==> src/rtl/cd_pkg.sv <==
// Shared state encoding and frame/CSR constants for the CDBUS rx drain engine.
package cd_pkg;

  typedef enum logic [2:0] {
    ST_IDLE,
    ST_STAT,
    ST_HDR,
    ST_STREAM,
    ST_FETCH,
    ST_RELEASE
  } cd_state_e;

  localparam int HDR_SRC   = 0;
  localparam int HDR_DST   = 1;
  localparam int HDR_LEN   = 2;
  localparam int HDR_BYTES = 3;

  localparam logic [7:0] MAX_DATA_LEN = 8'd253;

  localparam logic [3:0] DEF_CSR_INT_FLAG_ADDR = 4'd8;
  localparam logic [3:0] DEF_CSR_RX_CTRL_ADDR  = 4'd10;
  localparam int         DEF_RX_PEND_BIT       = 1;
  localparam int         DEF_RX_LOST_BIT       = 2;
  localparam int         DEF_RD_DONE_BIT       = 1;

endpackage

==> src/rtl/cd_rx_drain.sv <==
// Host-side rx drain: polls CDBUS status, streams each received frame out as
// bytes, then hands the rx page back to the peripheral.
module cd_rx_drain
  import cd_pkg::*;
#(
  parameter int unsigned POLL_DIV          = 1024,
  parameter logic [3:0]  CSR_INT_FLAG_ADDR = DEF_CSR_INT_FLAG_ADDR,
  parameter logic [3:0]  CSR_RX_CTRL_ADDR  = DEF_CSR_RX_CTRL_ADDR,
  parameter int unsigned RX_PEND_BIT       = DEF_RX_PEND_BIT,
  parameter int unsigned RX_LOST_BIT       = DEF_RX_LOST_BIT,
  parameter int unsigned RD_DONE_BIT       = DEF_RD_DONE_BIT
) (
  input  logic        clk,
  input  logic        reset,
  input  logic        enable,
  input  logic        irq,
  output logic [3:0]  csr_address,
  output logic        csr_read,
  input  logic [31:0] csr_readdata,
  output logic        csr_write,
  output logic [31:0] csr_writedata,
  output logic [3:0]  csr_byteenable,
  output logic [5:0]  rx_mm_address,
  output logic        rx_mm_read,
  input  logic [31:0] rx_mm_readdata,
  output logic [7:0]  m_data,
  output logic        m_valid,
  input  logic        m_ready,
  output logic        m_last,
  output logic        busy,
  output logic [7:0]  lost_cnt,
  output logic        len_err
);

  localparam int            PW        = (POLL_DIV > 1) ? $clog2(POLL_DIV) : 1;
  localparam logic [PW-1:0] POLL_LAST = PW'(POLL_DIV - 1);

  function automatic logic [7:0] sat_inc8(input logic [7:0] v);
    return (v == 8'hFF) ? v : v + 8'd1;
  endfunction

  function automatic logic [8:0] frame_total(input logic [7:0] len);
    logic [7:0] l;
    l = (len > MAX_DATA_LEN) ? MAX_DATA_LEN : len;
    return 9'(HDR_BYTES) + {1'b0, l};
  endfunction

  cd_state_e     r_state;
  logic [PW-1:0] r_poll_cnt;
  logic [7:0]    r_lost_cnt;
  logic          r_len_err;
  logic [31:0]   r_buf;
  logic [8:0]    r_k;
  logic [8:0]    r_t;

  logic       w_poll_req;
  logic       w_start;
  logic       w_stat_rd;
  logic       w_last;
  logic       w_fetch;
  logic       w_release;
  logic [8:0] w_k_nxt;
  logic [7:0] w_len;
  logic [7:0] w_lane;
  logic       w_unused;

  // Read strobes are issued in the cycle that decides them, so the following
  // state (STAT/HDR/FETCH) is exactly the cycle the read data is valid.
  assign w_poll_req = (POLL_DIV != 0) && (r_state == ST_IDLE) && (r_poll_cnt == POLL_LAST);
  assign w_start    = !reset && enable && (irq || w_poll_req) && (r_state == ST_IDLE);
  assign w_stat_rd  = !reset && (r_state == ST_STAT) && csr_readdata[RX_PEND_BIT];
  assign w_last     = (r_k == r_t - 9'd1);
  assign w_k_nxt    = r_k + 9'd1;
  assign w_fetch    = !reset && (r_state == ST_STREAM) && m_ready && !w_last && (r_k[1:0] == 2'd3);
  assign w_release  = !reset && (r_state == ST_RELEASE);
  assign w_len      = rx_mm_readdata[8*HDR_LEN +: 8];
  assign w_lane     = r_buf[{r_k[1:0], 3'b000} +: 8];
  assign w_unused   = ^csr_readdata;

  assign csr_read       = w_start;
  assign csr_write      = w_release;
  assign csr_address    = w_release ? CSR_RX_CTRL_ADDR : (w_start ? CSR_INT_FLAG_ADDR : 4'd0);
  assign csr_writedata  = w_release ? (32'd1 << RD_DONE_BIT) : 32'd0;
  assign csr_byteenable = 4'hF;
  assign rx_mm_read     = w_stat_rd || w_fetch;
  assign rx_mm_address  = w_fetch ? w_k_nxt[7:2] : 6'd0;
  assign m_valid        = (r_state == ST_STREAM);
  assign m_data         = m_valid ? w_lane : 8'd0;
  assign m_last         = m_valid && w_last;
  assign busy           = (r_state != ST_IDLE);
  assign lost_cnt       = r_lost_cnt;
  assign len_err        = r_len_err;

  // Control path: state, poll timer, lost counter, length-error pulse.
  always_ff @(posedge clk) begin
    if (reset) begin
      r_state    <= ST_IDLE;
      r_poll_cnt <= '0;
      r_lost_cnt <= '0;
      r_len_err  <= 1'b0;
    end else begin
      r_len_err <= 1'b0;
      case (r_state)
        ST_IDLE: begin
          if (w_start) begin
            r_state    <= ST_STAT;
            r_poll_cnt <= '0;
          end else if (POLL_DIV != 0) begin
            r_poll_cnt <= w_poll_req ? '0 : r_poll_cnt + 1'b1;
          end
        end
        ST_STAT: begin
          if (csr_readdata[RX_LOST_BIT]) r_lost_cnt <= sat_inc8(r_lost_cnt);
          r_state <= csr_readdata[RX_PEND_BIT] ? ST_HDR : ST_IDLE;
        end
        ST_HDR: begin
          r_len_err <= (w_len > MAX_DATA_LEN);
          r_state   <= ST_STREAM;
        end
        ST_STREAM: begin
          if (m_ready) begin
            if (w_last)                 r_state <= ST_RELEASE;
            else if (r_k[1:0] == 2'd3)  r_state <= ST_FETCH;
          end
        end
        ST_FETCH:   r_state <= ST_STREAM;
        ST_RELEASE: r_state <= ST_IDLE;
        default:    r_state <= ST_IDLE;
      endcase
    end
  end

  // Data path: word buffer, byte index and frame length need no reset; they
  // are always reloaded in HDR before STREAM looks at them.
  always_ff @(posedge clk) begin
    case (r_state)
      ST_HDR: begin
        r_buf <= rx_mm_readdata;
        r_k   <= '0;
        r_t   <= frame_total(w_len);
      end
      ST_STREAM: if (m_ready) r_k <= w_k_nxt;
      ST_FETCH:  r_buf <= rx_mm_readdata;
      default: ;
    endcase
  end

endmodule
==> config.mk <==
export PLATFORM = asap7
export DESIGN_NAME = cd_rx_drain
export DESIGN_NICKNAME = d
export VERILOG_FILES = /design/src/rtl/cd_pkg.sv /design/src/rtl/cd_rx_drain.sv
export SDC_FILE = /design/constraint.sdc
export NUM_CORES = 1
export LEC_CHECK = 0
export BUFFER_PORTS_ARGS = -buffer_cell BUFx2_ASAP7_75t_R
export CAP_MARGIN = 25
export CORE_MARGIN = 1.2
export CORE_UTILIZATION = 35
export CORNER = TC
export DETAILED_ROUTE_END_ITERATION = 10
export SLEW_MARGIN = 20
export SYNTH_ARGS = -nofsm -noshare
export SYNTH_HDL_FRONTEND = slang
export SYNTH_SLANG_ARGS = --single-unit
==> constraint.sdc <==
# times in ps, capacitances in fF
create_clock -name clk -period 305 [get_ports clk]
set_clock_uncertainty 20 [all_clocks]
set_input_delay 30.5 -clock clk [delete_from_list [all_inputs] [get_ports clk]]
set_output_delay 30.5 -clock clk [all_outputs]
set_load 2 [all_outputs]
After elaboration in Yosys (flattened, before gate mapping):

Cells that the tools add are included.

* output and inout bits: 69
* input bits: 69
* bits in registers: 72
* logic and storage cells: 68

* eq/ne operators: 12
* multiplexer cells: 16
* order comparisons: 1
* reduce and logical (&&, ||, !) cells: 24
* bitwise logic cells: 2
* shift-type cells: 1
* add/sub/neg operators: 5

Operators with widths (count)
* variable part select 32 x 6 -> 8 bit: 1
* 2-to-1 mux 10 bit: 2
* case mux 9 bit (2 select lines): 1
* 2-to-1 mux 8 bit: 2
* logical AND 1 bit: 12
* 2-to-1 mux 3 bit: 4
* case mux 3 bit (4 select lines): 1
* adder 10 x 1 -> 10 bit (second input constant): 1
* equality test 10 bit (second input constant): 1
* adder 2 x 8 -> 9 bit (first input constant): 1
* adder 9 x 1 -> 9 bit (second input constant): 1
* equality test 9 bit: 1
* 2-to-1 mux 9 bit: 1
* subtractor 9 x 1 -> 9 bit (second input constant): 1
* adder 8 x 1 -> 8 bit (second input constant): 1
* equality test 8 bit (second input constant): 1
* greater-than comparator 8 bit (second input constant): 1
* 2-to-1 mux 4 bit: 2
* equality test 3 x 2 -> 1 bit (second input constant): 2
* equality test 3 bit (second input constant): 2
* 2-to-1 mux 6 bit: 1
* AND reduction 3 bit: 2
* 2-to-1 mux 2 bit: 2
* OR reduction 2 bit: 2
* other kinds (12): 15

Logic depth before layout (Yosys ltp):

Gate-level depths: netlist (run 1).

* depth in word-level cells: 7
* depth in mapped cells: 8
* gate-level depth less buffers: 7

Worst setup path after synthesis (run 1):

OpenSTA, ideal clock, no wires.

* path kind: reg2out
* from: register r_t[1]
* to: output rx_mm_read
* data arrival time: 292.7 ps
* setup slack: -38.2 ps
* stages on the path, launching flop included: 7
* buffers on the path: 0
* required time: 254.5 ps
* path through: DFFHQNx1 AND5x1 XNOR2x2 OR3x1 AO221x1 OA211x2 AO21x1

* longest elaborated chain between the ends: 6

Ends and longest elaborated chain
* from (decl): RTL line cd_rx_drain.sv:54 `logic [8:0] r_t;`
* from (signal assigned): RTL line cd_rx_drain.sv:140 `r_t <= frame_total(w_len);`
* subtractor 9 x 1 -> 9 bit: RTL line cd_rx_drain.sv:72 `assign w_last = (r_k == r_t - 9'd1);`
* equality test 9 bit: RTL line cd_rx_drain.sv:72
* logical NOT 1 bit: RTL line cd_rx_drain.sv:74 `assign w_fetch = !reset && (r_state == ST_STREAM) && m_ready && !w_last && (r_k[1:0] == 2'd3);`
* logical AND 1 bit (2 in a row): RTL line cd_rx_drain.sv:74
* logical OR 1 bit: RTL line cd_rx_drain.sv:85 `assign rx_mm_read = w_stat_rd || w_fetch;`
* to (decl): RTL line cd_rx_drain.sv:24 `output logic rx_mm_read,`

No other way between the ends.

Worst setup path in the final report (run 1):

Same ends and word-level chain as after synthesis.

==> metrics.txt, run 1 <==
violated checks setup timing; row cnt 46; Post-Syn Area between 50 and 60 um^2; Buffers on Ports 70; Area Growth Syn to Fin 41.1%; setup ws final -117 ps; Clk Latency, worst-skew pair 65 ps; DP Area 67.2 um^2; flip-flop and latch count after synthesis slightly above 70; CTS clk-pin slew, worst paths 25 ps; design area approximately 80 um^2; vias in the first global route between 4000 and 5000; cells after synthesis 472; Placer Congestion approximately 0.51; WS Path Type reg -> out; vias around 4700; maximum vdd drop 0.00431 V; H-tree levels 3; Iteration-0 DRC Markers 97; Ys Warns 1; iteration count of the initial detailed-routing pass 4; core outline area roughly 160 um^2; Die Area around 230 um^2; Netlist cell types 29; clock tree buffer depth 2; Antenna diodes 0; Initial Util 36.2%; max-cap violations 0; Slew HR between 70% and 80%; R2R setup slack -14 ps; status finished with violations; Startpoint Class flip-flop; total congestion overflow 0; layout cell share with drive strength beyond 1 50.1%; largest net degree at the start of global routing 24; largest area contributor in the netlist DFFHQNx1; final setup vio count 28; Total Power 0.00122 W; FF-to-FF Start r_state[1]; CP max FO 7; Hold Path Sink r_t[3]; Static Leak about 83 nW; Root Driver BUFx4; first-pass GRT wire length 2060 um; GR Util All Layers 6.89%; die width 15.2 um; Max Fclk 2.37 GHz; Min-Delay Path Class in -> reg; fin cells 797; Worst R2R End r_poll_cnt[8]; Final Max Slew Viols 0; reg2reg path depth 8; # nets final 769; dpl cells 663; I/O Pins 138; Hold Path Cell Cnt 5; share of the synthesized area in the top cell type 36.6%; DRC Markers 0; fin crit period roughly 420 ps; DP HPWL roughly 900 um; RSZ-0062 raised after global routing yes; Final Hold Fails 0; Place WS -49.8 ps; sink count of the clock tree 72; CTS Buf Count 9; post-route ant nets 0; Die Ht 15.2 um; PD cells ~15000 nW/um^2; Final period util 138%; syn avg cell area 0.121 um^2; actual slew at the worst max-slew pin around 92 ps; Synth area leaders DFFHQNx1, BUFx2, AO21x1; Data arrival, critical path 372 ps; hold path startpoint rx_mm_readdata[19]; DRT Wirelength 1280 um; WL/cell roughly 1.6 um; Worst setup EP type output port; sequential share of the synthesized area 36.6%; vias per inst around 5.9; Worst Path Required roughly 250 ps; TritonCTS clock tree built
==> worst max-delay path, cell delays in order (launching register included) <==
cell and delay, ps:
DFFHQNx1 68, BUFx3 26, AND3x1 27, XNOR2x2 36
OR3x1 26, AO221x1 33, OA211x2 43, AO21x1 27
BUFx3 20
==> layout make-up <==
type	instances	area, um^2
fillers	845	77.4
multi-input cells	294	30.2
flip-flops and latches	72	21.0
repair buffers	241	20.9
well taps	92	2.68
inverters	45	2.07
clock buffers	13	1.88
tie cells	37	1.62
clock inverters	3	0.510
==> cells in the final DEF (no fill, tap or decap), types with 2 or more instances in the layout <==
master / instances
BUFx2: 144
DFFHQNx1: 72
BUFx3: 69
INVx1: 42
AO21x1: 42
NOR2x1: 38
TIELOx1: 33
NAND2x1: 30
AND3x1: 24
OR3x1: 23
OA211x2: 23
OA21x2: 23
BUFx6f: 23
OAI21x1: 17
XNOR2x2: 12
AND2x2: 12
AOI21x1: 9
XOR2x2: 9
BUFx4: 9
OR4x1: 7
AND4x1: 4
OR2x2: 4
TIEHIx1: 4
NOR2x2: 3
BUFx4f: 3
BUFx12f: 3
INVx2: 2
INVx6: 2
AO221x1: 2
AND2x4: 2
OR5x1: 2
NAND2x2: 2
BUFx10: 2
==> where the power goes <==
| group | switching (W) | internal [W] |
|---|---|---|
| sequential | 0.0000641 | 0.000409 |
| clock | 0.000111 | 0.000125 |
| combinational | 0.000202 | 0.000305 |
| total | 0.000377 | 0.000839 |
==> routing by layer <==
metal  global-route usage (%)  vias to the layer above  routed length, um
M7                          0                        -                  0
M3                       13.2                      214                594
M5                       2.66                        0                 47
M4                       3.06                       48                131
M6                          0                        0                  0
M1                          -                     1962                  -
M2                       14.7                     2439                509
==> registers in the layout, summed over array words and instances (netlist names) <==
name / flops
lost_cnt: 8
r_poll_cnt: 10
r_t: 9
len_err: 1
r_k: 9
r_buf: 32
r_state: 3
==> synth_stat cells <==
cell type	instances
AND2x2	14
AND3x1	25
AND3x4	1
AND4x1	4
AND5x1	2
AO21x1	42
AO221x1	2
AO32x1	1
AOI21x1	9
BUFx2	57
BUFx6f	2
DFFHQNx1	72
INVx1	44
INVx6	1
NAND2x1	32
NOR2x1	39
NOR2x2	2
NOR3x1	1
OA211x2	23
OA21x2	23
OAI21x1	17
OR2x2	4
OR3x1	23
OR4x1	7
OR5x1	2
TIEHIx1	1
TIELOx1	1
XNOR2x2	12
XOR2x2	9
==> logic make-up after synthesis <==
family,Yosys count,synth area share [%]
other,2,0.153
AND/OR/NAND/NOR,156,24.8
buffers and inverters,104,11.3
AO/OA/AOI/OAI,117,21.2
flip-flops,72,36.6
XOR/XNOR,21,5.88
==> per-stage QoR <==
stage / hold WS [ps] / TNS, ps / utilization (%)
after floorplan: 7.67 / -290 / -
after CTS: 0.341 / -1302 / 49.8
after global routing: 0.468 / -1624 / 51.1
after global placement: 35.6 / -340 / 42.5
final: 2.18 / -1315 / 51.1
after detailed placement: 35.6 / -402 / 42.5
==> how the worst max path moves through the flow <==
stage / from / end / slack, ps / depth (start not counted)
6_report: r_t[1] / rx_mm_read / -117 / 8
5_1_grt: r_t[1] / rx_mm_read / -131 / 8
4_1_cts: r_t[1] / rx_mm_read / -121 / 8
3_5_place_dp: r_t[1] / rx_mm_read / -50 / 8
3_3_place_gp: r_t[1] / rx_mm_read / -44 / 8
2_1_floorplan: r_t[1] / rx_mm_read / -36 / 6
==> what timing repair did <==
action,4_1_cts,5_1_grt
endpoints found under the setup margin,27,47
setup buffers,9,14
pin swaps,24,13
hold endpoints to repair,53,0
cloned,2,1
hold buffers,94,0
resized for setup,42,22
Note: power is estimated with default switching activity, not from simulation.
==> inputs of run 2 (changes only) <==
- clock period: 305 -> 450 ps (I/O delays scaled with it)
==> run 2 against run 1 <==
  * Global-route usage shrank 0.70 points
  * Worst setup slack gained 130 ps
  * Sequential share of layout area grew 3.7 points
  * Critical endpoint unchanged
  * Combinational power shrank 50%
  * Critical path depth is the same
  * First-iteration DRC count grew 6.2%
  * The flow now finishes without violations
  * Worst hold slack gained 3.0 ps
  * Design area shrank 12%
  * Via count shrank 8.6%
==> metrics.txt, run 2 (same netlist as run 1, synthesis figures left out) <==
max FFs per register 32; Slew HR 64.3%; actual slew at the worst max-slew pin 114 ps; Net Sw Frac 30.1%; fin crit period between 400 and 500 ps; final setup vio count 0; CTS clk-pin slew, worst paths 24 ps; I/O Pins 138; largest net degree at the start of global routing 44; Startpoint Class flip-flop; maximum vdd drop between 0.002 and 0.0025 V; vias in the first global route 4178; Clock Power Share 22.9%; Data arrival, critical path 372 ps; sink count of the clock tree slightly above 70; Area Growth Syn to Fin 23.8%; Final Hold Fails 0; vias per inst slightly above 6; Iteration-0 DRC Markers 103; Worst setup EP type output port; PD cells between 10000 and 15000 nW/um^2; total congestion overflow 0; WS Path Type reg -> out; die width 15.2 um; Root Driver BUFx4; Min-Delay Path Class in -> reg; GR Util All Layers 6.19%; Max Fclk around 2.3 GHz; Final Max Slew Viols 0; Psw between 0.0002 and 0.00025 W; setup ws final 12.6 ps; hold slack roughly 5.1 ps; DRT Wirelength 1160 um; commonest non-fill, non-tap cells in the layout BUFx2, DFFHQNx1, INVx1, AO21x1, NOR2x1; H-tree levels 3; DP HPWL 827 um; Seq pwr share approximately 44%; layout cell share with drive strength beyond 1 41.6%; WL/cell 1.64 um; Antenna diodes 0; Buffers on Ports 70; fin cells 703; # nets final 676; Placer Congestion 0.524; Clk Latency, worst-skew pair about 64 ps; final core occ 44.8%; vias approximately 4300; Static Leak roughly 64 nW; first-pass GRT wire length 1850 um; TritonCTS clock tree built; Die Area 231 um^2; post-route ant nets 0; Place WS around 56 ps; CP max FO 7; biggest regs r_buf: 32 flops, r_poll_cnt: 10 flops; RSZ-0062 raised after global routing yes; row cnt 46; leading cell type in the layout, fill and taps excluded BUFx2; combinational power share 33.6%; Die Ht between 15 and 20 um; max-cap violations 0; Final period util ~100%; iteration count of the initial detailed-routing pass 4; Int Pwr ~0.00053 W; clock tree buffer depth 2; status finished clean; DRC Markers 0; dpl cells 615; Biggest register r_buf; Worst Path Required approximately 390 ps; core outline area 158 um^2; Initial Util 36.2%; CTS Buf Count 9
## run 2: cell count changes in the layout (fill, tap and decap cells not counted), moves of 3 or more
cell,change
BUFx6f,-20
BUFx3,-53
BUFx2,-15
BUFx12f,-3
## run 2: critical path: stages (launching register included)
cell and delay, ps:
DFFHQNx1 66, BUFx3 27, XNOR2x2 29, XNOR2x2 34
OR3x1 26, AO221x1 35, OA211x2 44, AO21x1 28
BUFx3 20
## run 2: final timing paths
path | start | endpoint | slack (ps) | depth (start not counted)
worst max-delay path | r_t[3] | rx_mm_read | 13 | 8
worst min-delay path | rx_mm_readdata[16] | r_t[0] | 5 | 4
worst max register to register | r_state[2] | r_poll_cnt[2] | 105 | 7
worst min register to register | r_poll_cnt[5] | r_poll_cnt[5] | 45 | 2
## run 2: what timing repair did
action,4_1_cts,5_1_grt
pin swaps,1,6
setup buffers,9,1
gates resized for setup,1,7
hold buffers,60,3
endpoints found under the hold margin,38,3
setup endpoints to repair,7,7
## run 2: stage by stage
step                      total power, W  instance area [um^2]  setup TNS (ps)
after floorplan                 0.000545                  58.8               0
after global placement          0.000561                  62.7               0
after detailed placement        0.000563                  62.7               0
after CTS                       0.000756                  70.3               0
after global routing            0.000784                  70.9           -6.87
final                           0.000757                  70.9               0
## run 2: layout make-up
type / instances / area (um^2)
clock buffer: 14 / 2.32
multi-input combinational: 294 / 29.9
tap: 92 / 2.68
timing repair buffer: 148 / 11.2
fill: 810 / 87.3
inverter: 45 / 2.04
sequential: 72 / 21.0
tie: 37 / 1.62
clock inverter: 1 / 0.102
## run 2: power by group through the flow
| stage | clock, W | sequential (W) | combinational [W] |
|---|---|---|---|
| final | 0.000173 | 0.000329 | 0.000254 |
| after global routing | 0.000182 | 0.000334 | 0.000269 |
| after CTS | 0.000176 | 0.000328 | 0.000253 |
| after detailed placement | 0 | 0.000341 | 0.000222 |
| after global placement | 0 | 0.000341 | 0.000220 |
| after floorplan | 0 | 0.000332 | 0.000213 |
## run 2: per-layer routing
metal / wire, um / vias up / part of all wire, % / GRT usage, %
M1: - / 1775 / - / -
M2: 450 / 2219 / 39 / 12.7
M3: 535 / 222 / 46 / 11.9
M4: 130 / 48 / 11 / 3.63
M5: 38 / 0 / 3.3 / 2.07
M6: 0 / 0 / 0 / 0
M7: 0 / - / 0 / 0
==> inputs of run 3 (changes only) <==
- BUFFER_PORTS_ARGS: -buffer_cell BUFx2_ASAP7_75t_R -> unset
- DONT_BUFFER_PORTS: unset -> 1
==> run 3 against run 2 <==
  * Clock-buffer cell count is 2 lower
  * Non-clock buffer count decreased by 35
  * Sequential power hardly changed
  * Critical path depth fell by 1
  * Maximum frequency is 0.73% higher
  * Largest cell class unchanged
==> metrics.txt, run 3 (same netlist as run 1, synthesis figures left out) <==
first-pass GRT wire length 1870 um; WL/cell 1.75 um; GR peak layer M2; Area Growth Syn to Fin 17.4%; Min-Delay Path Class in -> reg; total congestion overflow 0; M3 usage 11.9%; Place WS 69.5 ps; layout cell share with drive strength beyond 1 between 30% and 40%; Final period util 96.5%; CP max FO 7; Final Hold Fails 0; Biggest register r_buf; Initial Util 36.2%; Worst Path Required 385 ps; sink count of the clock tree 72; fin crit period 434 ps; Int Pwr 0.000490 W; # nets final 641; CTS Buf Count 9; WS Path Type reg -> out; status finished clean; row cnt between 40 and 50; Buffers on Ports 0; Worst setup EP type output port; Iteration-0 DRC Markers 55; TritonCTS clock tree built; final setup vio count 0; dpl cells 546; Fillers 810; Startpoint Class flip-flop; Die Ht about 15 um; RSZ-0062 raised after global routing no; Net Sw Frac 32.4%; setup ws final approximately 16 ps; DRT Wirelength 1170 um; vias per inst slightly above 6; die width 15.2 um; biggest regs r_buf: 32 flops, r_poll_cnt: 10 flops; vias in the first global route 4050; GR Util All Layers 6.36%; leading cell type in the layout, fill and taps excluded BUFx2; Psw 0.000235 W; I/O Pins around 140; fin cells 669; Antenna diodes 0; Static Leak 57.6 nW; DP HPWL 833 um; max FFs per register 32; Placer Congestion 0.509; Clock Power Share 16.8%; commonest non-fill, non-tap cells in the layout BUFx2, DFFHQNx1, INVx1, AO21x1, NOR2x1; Slew HR around two thirds; Die Area ~230 um^2; M2 Use GR 13.2%; post-route ant nets 0; Seq pwr share 45.7%; Final Max Slew Viols 0; Clk Latency, worst-skew pair 64 ps; clock tree buffer depth 2; Data arrival, critical path 369 ps; core outline area 158 um^2; Root Driver BUFx4; vias 4146; DRC Markers 0; H-tree levels 3; CTS clk-pin slew, worst paths approximately 23 ps; maximum vdd drop 0.00234 V; iteration count of the initial detailed-routing pass 3; max-cap violations 0; largest net degree at the start of global routing 35; M4 Use GR 4.21%; Max Fclk 2.30 GHz; total negative setup slack 0 ps; combinational power share between 30% and 40%; PD cells 10800 nW/um^2; actual slew at the worst max-slew pin 102 ps
==> run 3: cell types whose count changed in the layout (fill, tap and decap cells not counted), sizes merged <==
cell  change
INV       +3
BUF      -37
==> run 3: worst max-delay path: stages (launching register included) <==
cell,delay (ps)
DFFHQNx1,63
BUFx3,24
AND4x1,32
XNOR2x2,36
OR3x1,29
AO221x1,41
OA211x2,46
AO21x1,34
==> run 3: area by class of cell <==
cell class | count | area, um^2 | share of cell area (%)
Sequential cell | 72 | 21.0 | 31.2
Tap cell | 92 | 2.68 | 3.99
Clock inverter | 4 | 0.321 | 0.477
Clock buffer | 12 | 1.27 | 1.89
Tie cell | 37 | 1.62 | 2.41
Multi-Input combinational cell | 294 | 29.9 | 44.5
Inverter | 45 | 2.04 | 3.03
Timing Repair Buffer | 113 | 8.41 | 12.5
==> run 3: final timing paths <==
path | cells past startpoint | to | slack, ps | from
min | 4 | r_t[5] | 5 | rx_mm_readdata[20]
max reg2reg | 7 | r_poll_cnt[2] | 97 | r_state[2]
max | 7 | rx_mm_read | 16 | r_t[3]
min reg2reg | 1 | r_t[7] | 45 | r_t[7]
==> run 3: stage by stage <==
step / power [W] / hold WS (ps) / instance area (um^2) / utilization [%]
2_1_floorplan: 0.000545 / 22.2 / 58.8 / -
3_3_place_gp: 0.000553 / 23.0 / 57.6 / 36.4
3_5_place_dp: 0.000555 / 23.0 / 57.6 / 36.4
4_1_cts: 0.000714 / 0.805 / 66.5 / 42.0
5_1_grt: 0.000751 / 0.534 / 67.3 / 42.5
6_report: 0.000725 / 5.05 / 67.3 / 42.5
==> run 3: repair_timing <==
action	CTS	global route
pin swaps	0	1
endpoints found under the setup margin	3	7
hold buffers	100	1
setup buffers	0	6
hold endpoints to repair	67	1
gates resized for setup	1	1
==> run 3: power groups by stage <==
stage                     combinational, W  sequential (W)  clock (W)
after global placement            0.000212        0.000341          0
after detailed placement          0.000214        0.000341          0
final                             0.000272        0.000331   0.000121
after floorplan                   0.000213        0.000332          0
after CTS                         0.000257        0.000333   0.000124
after global routing              0.000287        0.000335   0.000130
==> run 3: routing by layer <==
| layer | wire [um] | part of all wire [%] | up-vias |
|---|---|---|---|
| M1 | - | - | 1706 |
| M2 | 448 | 38 | 2175 |
| M3 | 540 | 46 | 217 |
| M4 | 143 | 12 | 48 |
| M5 | 42 | 3.6 | 0 |
| M6 | 0 | 0 | 0 |
| M7 | 0 | 0 | - |
